--- config.mk ---
export PLATFORM = ihp-sg13g2
export DESIGN_NAME = snow64_instr_fetch
export DESIGN_NICKNAME = d
export VERILOG_FILES = /design/src/rtl/snow64_instr_fetch_pkg.sv /design/src/rtl/snow64_instr_fetch_line_select.sv /design/src/rtl/snow64_instr_fetch.sv
export SDC_FILE = /design/constraint.sdc
export NUM_CORES = 1
export LEC_CHECK = 0
export BUFFER_PORTS_ARGS = -buffer_cell sg13g2_buf_2
export CAP_MARGIN = 20
export CORE_ASPECT_RATIO = 2
export CORE_MARGIN = 20
export CORE_UTILIZATION = 53
export CTS_BUF_LIST = sg13g2_buf_2
export DETAILED_ROUTE_END_ITERATION = 10
export PLACE_DENSITY = 0.9
export SYNTH_ARGS = -nofsm -noshare
export SYNTH_HDL_FRONTEND = slang
export SYNTH_SLANG_ARGS = --single-unit
--- constraint.sdc ---
create_clock -name clk -period 1.5 [get_ports clk]
set_input_delay 0 -clock clk [delete_from_list [all_inputs] [get_ports clk]]
set_output_delay 0 -clock clk [all_outputs]
set_load 0.05 [all_outputs]
--- src/rtl/snow64_instr_fetch_pkg.sv ---
// Shared types and helpers for the snow64 instruction fetch stage.
// Address/line typedefs, fetch states and cache-port bundles.
package PkgSnow64InstrFetch;

  localparam int WIDTH__INSTR        = 32;
  localparam int NUM_INSTRS_PER_LINE = 8;
  localparam int WIDTH__LINE_OFFSET  = 5;

  typedef logic [63:0]  CpuAddr;
  typedef logic [255:0] LarData;
  typedef logic [WIDTH__INSTR-1:0] Instr;
  typedef logic [63-WIDTH__LINE_OFFSET:0] LineTag;
  typedef logic [2:0]   LineWordIndex;

  typedef enum logic [1:0] {
    REQ,
    WAIT,
    SUPPLY
  } StInstrFetch;

  typedef struct packed {
    logic   valid;
    LarData data;
  } PortIn_InstrFetch;

  typedef struct packed {
    logic   req;
    CpuAddr addr;
  } PortOut_InstrFetch;

  function automatic CpuAddr lineAddr(CpuAddr a);
    return {a[63:WIDTH__LINE_OFFSET],
            {WIDTH__LINE_OFFSET{1'b0}}};
  endfunction

  function automatic CpuAddr wordAlign(CpuAddr a);
    return {a[63:2], 2'b00};
  endfunction

  function automatic LineTag tagOf(CpuAddr a);
    return a[63:WIDTH__LINE_OFFSET];
  endfunction

endpackage

--- src/rtl/snow64_instr_fetch_line_select.sv ---
// Picks one 32-bit instruction out of a buffered 256-bit line.
// Word 0 sits in bits 31:0.
module snow64_instr_fetch_line_select
  import PkgSnow64InstrFetch::*;
(
  input  LarData       line,
  input  LineWordIndex idx,
  output Instr         word
);

  Instr [NUM_INSTRS_PER_LINE-1:0] words;

  assign words = line;
  assign word  = words[idx];

endmodule

--- src/rtl/snow64_instr_fetch.sv ---
// Instruction fetch stage: holds the PC, fetches whole lines from the
// icache and streams 32-bit words to decode with valid/ready.
module snow64_instr_fetch #(
  parameter logic [63:0] RESET_PC     = 64'h0,
  parameter int          WIDTH__ADDR  = 64,
  parameter int          WIDTH__LINE  = 256,
  parameter int          WIDTH__INSTR = 32
) (
  input  logic                    clk,
  input  logic                    rst_n,
  input  logic                    in_cache_valid,
  input  logic [WIDTH__LINE-1:0]  in_cache_data,
  output logic                    out_cache_req,
  output logic [WIDTH__ADDR-1:0]  out_cache_addr,
  input  logic                    in_branch_valid,
  input  logic [WIDTH__ADDR-1:0]  in_branch_target,
  input  logic                    in_decode_ready,
  output logic                    out_instr_valid,
  output logic [WIDTH__INSTR-1:0] out_instr,
  output logic [WIDTH__ADDR-1:0]  out_instr_pc
);
  import PkgSnow64InstrFetch::*;

  localparam CpuAddr ResetPc = wordAlign(RESET_PC);

  StInstrFetch       state;
  CpuAddr            pc;
  logic              squash;
  logic              tagValid;
  LineTag            tag;
  LarData            line;
  PortIn_InstrFetch  cacheIn;
  PortOut_InstrFetch cacheOut;

  CpuAddr target;
  CpuAddr nextPc;
  logic   accept;
  logic   sameLine;
  logic   leaveLine;
  LarData selLine;
  Instr   selWord;

  assign cacheIn = {in_cache_valid, in_cache_data};
  assign out_cache_req  = cacheOut.req;
  assign out_cache_addr = cacheOut.addr;

  assign target   = in_branch_target & ~CpuAddr'(3);
  assign accept   = out_instr_valid & in_decode_ready;
  assign sameLine = tagValid && (tagOf(target) == tag);

  // Branch wins over accept: a consumed word is replaced by the target.
  always_comb begin
    nextPc = pc;
    if (in_branch_valid)
      nextPc = target;
    else if (accept)
      nextPc = pc + 64'd4;
  end

  always_comb begin
    leaveLine = 1'b0;
    if (in_branch_valid)
      leaveLine = !sameLine;
    else if (accept)
      leaveLine = (pc[4:2] == 3'd7);
  end

  // While a line lands, decode sees it straight from the cache bus.
  assign selLine = (state == WAIT) ? cacheIn.data : line;

  snow64_instr_fetch_line_select u_lineSelect (
    .line(selLine),
    .idx (nextPc[4:2]),
    .word(selWord)
  );

  always_ff @(posedge clk or negedge rst_n) begin
    if (!rst_n) begin
      state           <= REQ;
      pc              <= ResetPc;
      squash          <= 1'b0;
      tagValid        <= 1'b0;
      tag             <= '0;
      line            <= '0;
      cacheOut        <= '{req: 1'b0, addr: lineAddr(RESET_PC)};
      out_instr_valid <= 1'b0;
      out_instr       <= '0;
      out_instr_pc    <= ResetPc;
    end else begin
      cacheOut.req <= 1'b0;
      pc           <= nextPc;
      unique case (state)
        REQ: begin
          cacheOut.req  <= 1'b1;
          cacheOut.addr <= lineAddr(pc);
          if (in_branch_valid)
            squash <= 1'b1;
          state <= WAIT;
        end
        WAIT: begin
          if (cacheIn.valid) begin
            squash <= 1'b0;
            if (squash || in_branch_valid) begin
              state <= REQ;
            end else begin
              state           <= SUPPLY;
              line            <= cacheIn.data;
              tag             <= tagOf(pc);
              tagValid        <= 1'b1;
              out_instr_valid <= 1'b1;
              out_instr       <= selWord;
              out_instr_pc    <= pc;
            end
          end else if (in_branch_valid) begin
            squash <= 1'b1;
          end
        end
        SUPPLY: begin
          if (leaveLine) begin
            state           <= REQ;
            out_instr_valid <= 1'b0;
            if (in_branch_valid)
              tagValid <= 1'b0;
          end else begin
            out_instr    <= selWord;
            out_instr_pc <= nextPc;
          end
        end
        default: state <= REQ;
      endcase
    end
  end

endmodule

==> summary.txt, run 1 <==
Status
  • Status: finished, violations left
  • Failing checks: fanout limit, setup timing

Pwr
  • Clock share of power: 11.7%
  • Combinational power share: 34.1%
  • Pwr per Cell Area: 765 nW/um^2
  • Lkg Pwr: 2220 nW
  • Sequential share of power: 54.3%
  • Internal power: 38.2 mW
  • Net switching power figure: 18.6 mW
  • Tot Pwr: 56.8 mW
  • Peak VDD IR: 12.3 mV
  • Sw Share: 32.7%

Setup path
  • Critical Path RT: 2040 ps
  • Critical Path Source: pc[33]
  • Reg2reg path depth: 10
  • RR Endpoint: out_instr_pc[44]
  • Worst-path fanout max: 4
  • Flop2flop setup slack: -580 ps
  • Critical R2R Launch: pc[33]
  • Startpoint type of the worst setup path: flop
  • Worst Path Arrival: 2620 ps
  • Worst Setup End Kind: flop
  • Critical path class: flop to flop

Clocking
  • Clock sinks: 540
  • CTS Buffer Depth: 3
  • Number of buffers created by CTS: 129
  • Root Buffer: buf_2
  • Worst skew pair latency: 670 ps
  • TritonCTS clock tree: built
  • Reg clk slew, reported paths: 100 ps
  • H-Tree Depth: 4

Synth
  • Yosys warning count: 1
  • Leading area contributor after synthesis: dfrbpq_1
  • Sequential share of the synthesized area: 51.8%
  • Synth Flop Type: dfrbpq_1
  • Cells after synthesis: 2,217
  • Netlist cell types: 36
  • Synthesized flop and latch total: 540
  • Mean post-synth cell area: 23.0 sq um
  • Synth top area share: 51.8%
  • Top post-synthesis cells by area: dfrbpq_1 52%, mux2_1 20%, mux4_1 9.4%, buf_1 2.0%, xnor2_1 1.8%
  • Mapped Area: 51,000 sq um

Final layout
  • Final Instance Area: 74,200 sq um
  • Layout Cells excl Fill: 4,028
  • Diode count: 0
  • Net count reported at finish: 4,278
  • Commonest cells after routing, fill and taps aside: 727 x buf_2, 640 x dlygate4sd3_1, 571 x mux2_1
  • Most common cell after layout, fill and taps aside: buf_2
  • Fill cell count: 2,760
  • Proportion of layout cells with a drive suffix above 1: 24.7%
  • Layout Area Growth over Synthesis: 45.3%

Route
  • DRT Wirelength: 219,000 um
  • Final antenna-violating net count: 0
  • DR WL Metal4: 45,100 um
  • Vias per inst: 7.96
  • DRC viols: 0
  • DR pass1 iterations: 7
  • Max layer used: Metal5
  • DR WL Metal3: 80,700 um
  • Post-route Metal2 wirelength: 90,700 um
  • Via count: 32,100
  • Initial DRC count: 4,620
  • Drt wl/cell: 54.4 um

Floorplan
  • DIE HEIGHT: 479 um
  • Rows: 115
  • IO Pins: 487
  • Core area: 95,100 sq um
  • Die area: 124,000 sq um
  • Well Taps: 0
  • Starting Density: 53.7%
  • Die Width: 259 um

Place
  • Final Wtd Congestion: 0.617
  • IO Port Bufs: 479
  • Placed cell area: 59,900 sq um
  • HPWL Detailed: 114,000 um
  • Place WS: -323 ps
  • Dpl cells: 3,099

STA
  • Final Hold Fails: 0
  • Fmax: 480 MHz
  • Clk_skew: 77.4 ps
  • Max-fanout violation count: 1
  • RSZ-0062 raised after global routing: true
  • Max-slew violations: 0
  • Setup violations, final: 145
  • Worst-Margin Slew: 354 ps
  • Tmin final: 2080 ps
  • Setup TNS: -53,820 ps
  • Tcrit/Tclk final: 139%
  • Slew HR: 85.9%
  • Fin worst setup slack: -582 ps

GRT
  • Antenna violations before repair: 2
  • Global route total overflow: 0
  • Vias in the first global route: 29,400
  • Total Routing Usage GR: 20.4%
  • Largest net degree at the start of global routing: 17
  • First-pass GRT wire length: 276,000 um

Hold path
  • Hold path endpoint: pc[13]
  • Hold path startpoint: in_branch_target[13]
  • WHS Path Cells: 5
  • Hold Path Class: input pin to flop

Job
  • Max_cap viols: 0
state kept, by name, summed over array words and instances, names as in the netlist:
signal / cells
line: 256
out_instr_pc: 64
state: 2
out_cache_req: 1
squash: 1
out_instr_valid: 1
out_instr: 32
out_cache_addr: 59
tagValid: 1
pc: 64
tag: 59
stage by stage:
| stage | util (%) | hold slack [ps] |
|---|---|---|
| 2_1_floorplan | - | 77.1 |
| 3_3_place_gp | 63.0 | 180 |
| 3_5_place_dp | 63.0 | 183 |
| 4_1_cts | 76.2 | 2.10 |
| 5_1_grt | 78.0 | 7.86 |
| 6_report | 78.0 | 78.8 |
area by class of cell:
cell class / count / area (sq um) / share of cell area, %
tie: 5 / 36.3 / 0.0489
clock buffer: 129 / 1170 / 1.58
clock inverter: 77 / 470 / 0.633
inverter: 71 / 399 / 0.538
timing repair buffer: 1831 / 23300 / 31.4
sequential: 540 / 26500 / 35.7
multi-input combinational: 1375 / 22400 / 30.1
kinds of logic after synthesis:
kind of cell	share of synthesized area, %
mux	29.8
buf+inv	4.91
other cells	0.0142
xor+xnor	2.82
flops	51.8
compound gates	3.65
simple gates	7.02
worst max-delay path: stages (launching register included):
cell and delay, ps:
dfrbpq_1 250, and4_2 290, nand3_1 120, buf_4 110, nor3_2 150, buf_2 140
nand4_1 230, buf_4 160, nand3_1 80, nand3_1 210, mux2_1 200
power groups by stage:
stage                     Combinational, mW  Sequential, mW  Clock [mW]
after floorplan                        7.94            31.9           0
after global placement                 15.4            29.6           0
after detailed placement               15.9            30.0           0
after CTS                              17.2            29.8        5.53
after global routing                   19.7            30.9        6.87
final                                  19.3            30.8        6.63
routing by layer:
metal / up-vias / track usage, %
Metal3: 4019 / 27.1
Metal5: - / 0.192
Metal1: 12100 / -
Metal2: 15600 / 49.6
Metal4: 334 / 8.04
synthesized netlist by cell type, types with 2 or more instances:
library cell and n:
a21o_1 5, a21oi_1 26, a221oi_1 21, a22oi_1 34, and2_1 15, and3_1 10
and4_1 11, buf_1 141, buf_2 59, buf_4 17, buf_8 13, dfrbpq_1 540
inv_1 70, mux2_1 573, mux4_1 126, nand2_1 111, nand2b_1 12, nand3_1 48
nand3b_1 3, nand4_1 34, nor2_1 62, nor2b_1 17, nor3_1 31, nor3_2 4
nor4_1 16, nor4_2 3, o21ai_1 98, or2_1 2, or4_1 11, xnor2_1 62
xor2_1 37
repair_timing:
| item | CTS | global route |
|---|---|---|
| gates resized for setup | 72 | 129 |
| hold buffers | 618 | 23 |
| pin swaps | 28 | 81 |
| setup buffers | 47 | 65 |
| endpoints found under the hold margin | 461 | 23 |
| setup endpoints to repair | 138 | 317 |
| gates cloned | 0 | 0 |
worst max path at each step:
stage / to / slack [ps] / cells after the start
final: out_instr_pc[44] / -580 / 10
after global routing: out_instr_pc[44] / -570 / 10
after CTS: out_instr_pc[13] / -260 / 10
after detailed placement: out_instr_pc[5] / -320 / 11
after global placement: out_instr_pc[14] / -350 / 11
after floorplan: out_instr_pc[50] / -150 / 12
Note: power is estimated with default switching activity, not from simulation.
==> run 2: changes to the inputs <==
Settings changed: ABC_AREA from default to 1.
==> summary.txt, run 2 <==
Status
  • Status: finished, violations left
  • Failing checks: fanout limit, setup timing

Final layout
  • Proportion of layout cells with a drive suffix above 1: 22.3%
  • Top reg by flops: line
  • Most common cell after layout, fill and taps aside: buf_2
  • Fill cell count: 2,416
  • Commonest cells after routing, fill and taps aside: 746 x buf_2, 638 x buf_1, 590 x dlygate4sd3_1
  • Largest registers: line x256, out_instr_pc x64, pc x64
  • Largest register FFs: 256
  • Net count reported at finish: 5,574
  • Layout Cells excl Fill: 5,325
  • Layout Area Growth over Synthesis: 51.1%
  • Diode count: 0

Clocking
  • TritonCTS clock tree: built
  • CTS Buffer Depth: 3
  • Reg clk slew, reported paths: 100 ps
  • Root Buffer: buf_2
  • Number of buffers created by CTS: 125
  • H-Tree Depth: 4
  • Worst skew pair latency: 700 ps
  • Clock sinks: 540

Synth
  • Yosys warning count: 1
  • Top post-synthesis cells by area: dfrbpq_1 52%, o21ai_1 9.4%, a21oi_1 8.0%, nand2_1 5.3%, inv_1 3.8%
  • Most instantiated cells after synthesis: 540 x dfrbpq_1, 530 x o21ai_1, 450 x a21oi_1, 370 x nand2_1, 356 x inv_1
  • Sequential share of the synthesized area: 51.9%
  • Synth Flop Type: dfrbpq_1
  • Synthesized flop and latch total: 540
  • Mean post-synth cell area: 15.4 sq um
  • Mapped Area: 50,900 sq um
  • Synth top area share: 51.9%
  • Leading area contributor after synthesis: dfrbpq_1
  • Cells after synthesis: 3,314
  • Netlist cell types: 33
  • Count leader, synth: dfrbpq_1

GRT
  • Total Routing Usage GR: 24.7%
  • Vias in the first global route: 38,000
  • Global route total overflow: 0
  • Antenna violations before repair: 1
  • Largest net degree at the start of global routing: 17
  • First-pass GRT wire length: 335,000 um

STA
  • RSZ-0062 raised after global routing: true
  • Fin worst setup slack: -1290 ps
  • Tmin final: 2790 ps
  • Max-slew violations: 0
  • Max-fanout violation count: 1
  • Fmax: 358 MHz
  • Tcrit/Tclk final: 186%
  • Worst-Margin Slew: 439 ps
  • Final Hold Fails: 0
  • Clk_skew: 93.5 ps
  • Setup violations, final: 165
  • Slew HR: 82.5%

Pwr
  • Tot Pwr: 58.8 mW
  • Lkg Pwr: 2120 nW
  • Pwr per Cell Area: 764 nW/um^2
  • Peak VDD IR: 25.9 mV

Route
  • Via count: 44,600
  • Vias per inst: 8.38
  • DR pass1 iterations: 9
  • Initial DRC count: 8,525
  • DRC viols: 0
  • DRT Wirelength: 276,000 um
  • Drt wl/cell: 51.8 um
  • Final antenna-violating net count: 0

Floorplan
  • Rows: 115
  • DIE HEIGHT: 478 um
  • Die Width: 259 um
  • Well Taps: 0
  • Starting Density: 53.5%
  • Die area: 124,000 sq um
  • Core area: 95,100 sq um
  • IO Pins: 487

Setup path
  • Crit-path leading delay family: simple AND/OR/NAND/NOR gates
  • Worst-path fanout max: 4
  • Slowest-stage cell, CP: dfrbpq_2
  • Worst Path Arrival: 3330 ps
  • Critical Path Source: out_instr_valid
  • Critical R2R Launch: out_instr_valid
  • Critical path class: flop to flop
  • CP max stage delay: 210 ps
  • Critical path buffers and inverters: 6
  • Most frequent CP cell: nor3_2
  • Startpoint type of the worst setup path: flop
  • Worst Setup End Kind: flop
  • Critical Path RT: 2040 ps
  • CP Cell Sequence: nand3_1 -> nor3_2 -> nand4_1 -> buf_2 -> nor3_2 -> buf_1 -> nand4_1 -> buf_4 -> buf_1 -> nor3_2 -> nand4_1 -> buf_4 -> nor3_2 -> xnor2_1 -> o21ai_1 -> inv_1 -> o21ai_1 -> nand2_1

Hold path
  • Hold path startpoint: in_cache_data[140]
  • Hold Path Class: input pin to flop

Place
  • Final Wtd Congestion: 0.629
  • Dpl cells: 4,418
  • HPWL Detailed: 132,000 um
  • IO Port Bufs: 479

Job
  • Max_cap viols: 0
run 2: cell types whose count changed after synthesis, sizes merged, moves of 126 or more:
cell / previous run / this run
mux2: 573 / 96
o21ai: 98 / 530
a21oi: 26 / 452
inv: 71 / 366
nand2: 112 / 377
nor2: 62 / 204
mux4: 126 / 0
run 2: path summary, 6_finish.rpt:
check                                   endpoint  slack [ps]  depth (start not counted)
worst min register to register             pc[0]         290                          1
worst min-delay path                   line[140]          90                          4
max in group asynchronous                line[5]         650                          5
worst max-delay path            out_instr_pc[51]       -1290                         18
min in group asynchronous              line[128]         140                          4
worst max register to register  out_instr_pc[51]       -1290                         18
run 2: per-layer routing:
layer   global-route usage, %  up-vias  share of wire (%)  routed length, um
Metal1                      -    15500                  -                  -
Metal2                   54.5    19800                 34              94900
Metal3                   31.3     7493                 33              92000
Metal4                   15.7     1830                 29              79200
Metal5                  0.724        -                3.6               9830
run 2: worst min-delay path, delay by kind of cell:
family | cells | cell delay, ps
compound gates | 1 | 120
buf+inv | 3 | 550
run 2: where the power goes:
group          internal, mW  switching (mW)
logic                  7.43            13.7
registers              27.1            3.81
clock network          1.88            4.96
run 2: what timing repair did:
item,CTS,global route
endpoints found under the setup margin,184,259
pin swaps,40,84
hold buffers,562,28
gates resized for setup,174,207
hold endpoints to repair,496,28
setup buffers,84,85
run 2: cell type report:
cell class / count / area, sq um / area share (%)
tie: 5 / 36.3 / 0.0471
sequential: 540 / 26500 / 34.4
multi-input combinational: 2139 / 20900 / 27.2
inverter: 366 / 2070 / 2.69
clock buffer: 130 / 1180 / 1.53
timing repair buffer: 2072 / 25900 / 33.6
clock inverter: 73 / 426 / 0.554
run 2: cell families (layout without fill, tap and decap cells):
group	after synthesis	after routing	share of synthesized area [%]
AND/OR/NAND/NOR	851	851	13.5
buffers and inverters	634	2641	8.36
XOR/XNOR	34	34	0.969
other	1	5	0.0143
flip-flops	540	540	51.9
multiplexers	96	96	3.42
AO/OA/AOI/OAI	1158	1158	21.7
run 2: stage by stage:
step	hold WS, ps	setup WS [ps]	area [sq um]	utilization [%]	setup TNS, ps
3_3_place_gp	187	-686	62000	65.2	-69530
5_1_grt	-12.4	-1360	77000	80.9	-140910
4_1_cts	-21.4	-805	74600	78.4	-83910
3_5_place_dp	194	-779	62000	65.2	-87760
6_report	89.1	-1290	77000	80.9	-128170
2_1_floorplan	91.5	-516	51300	-	-28150
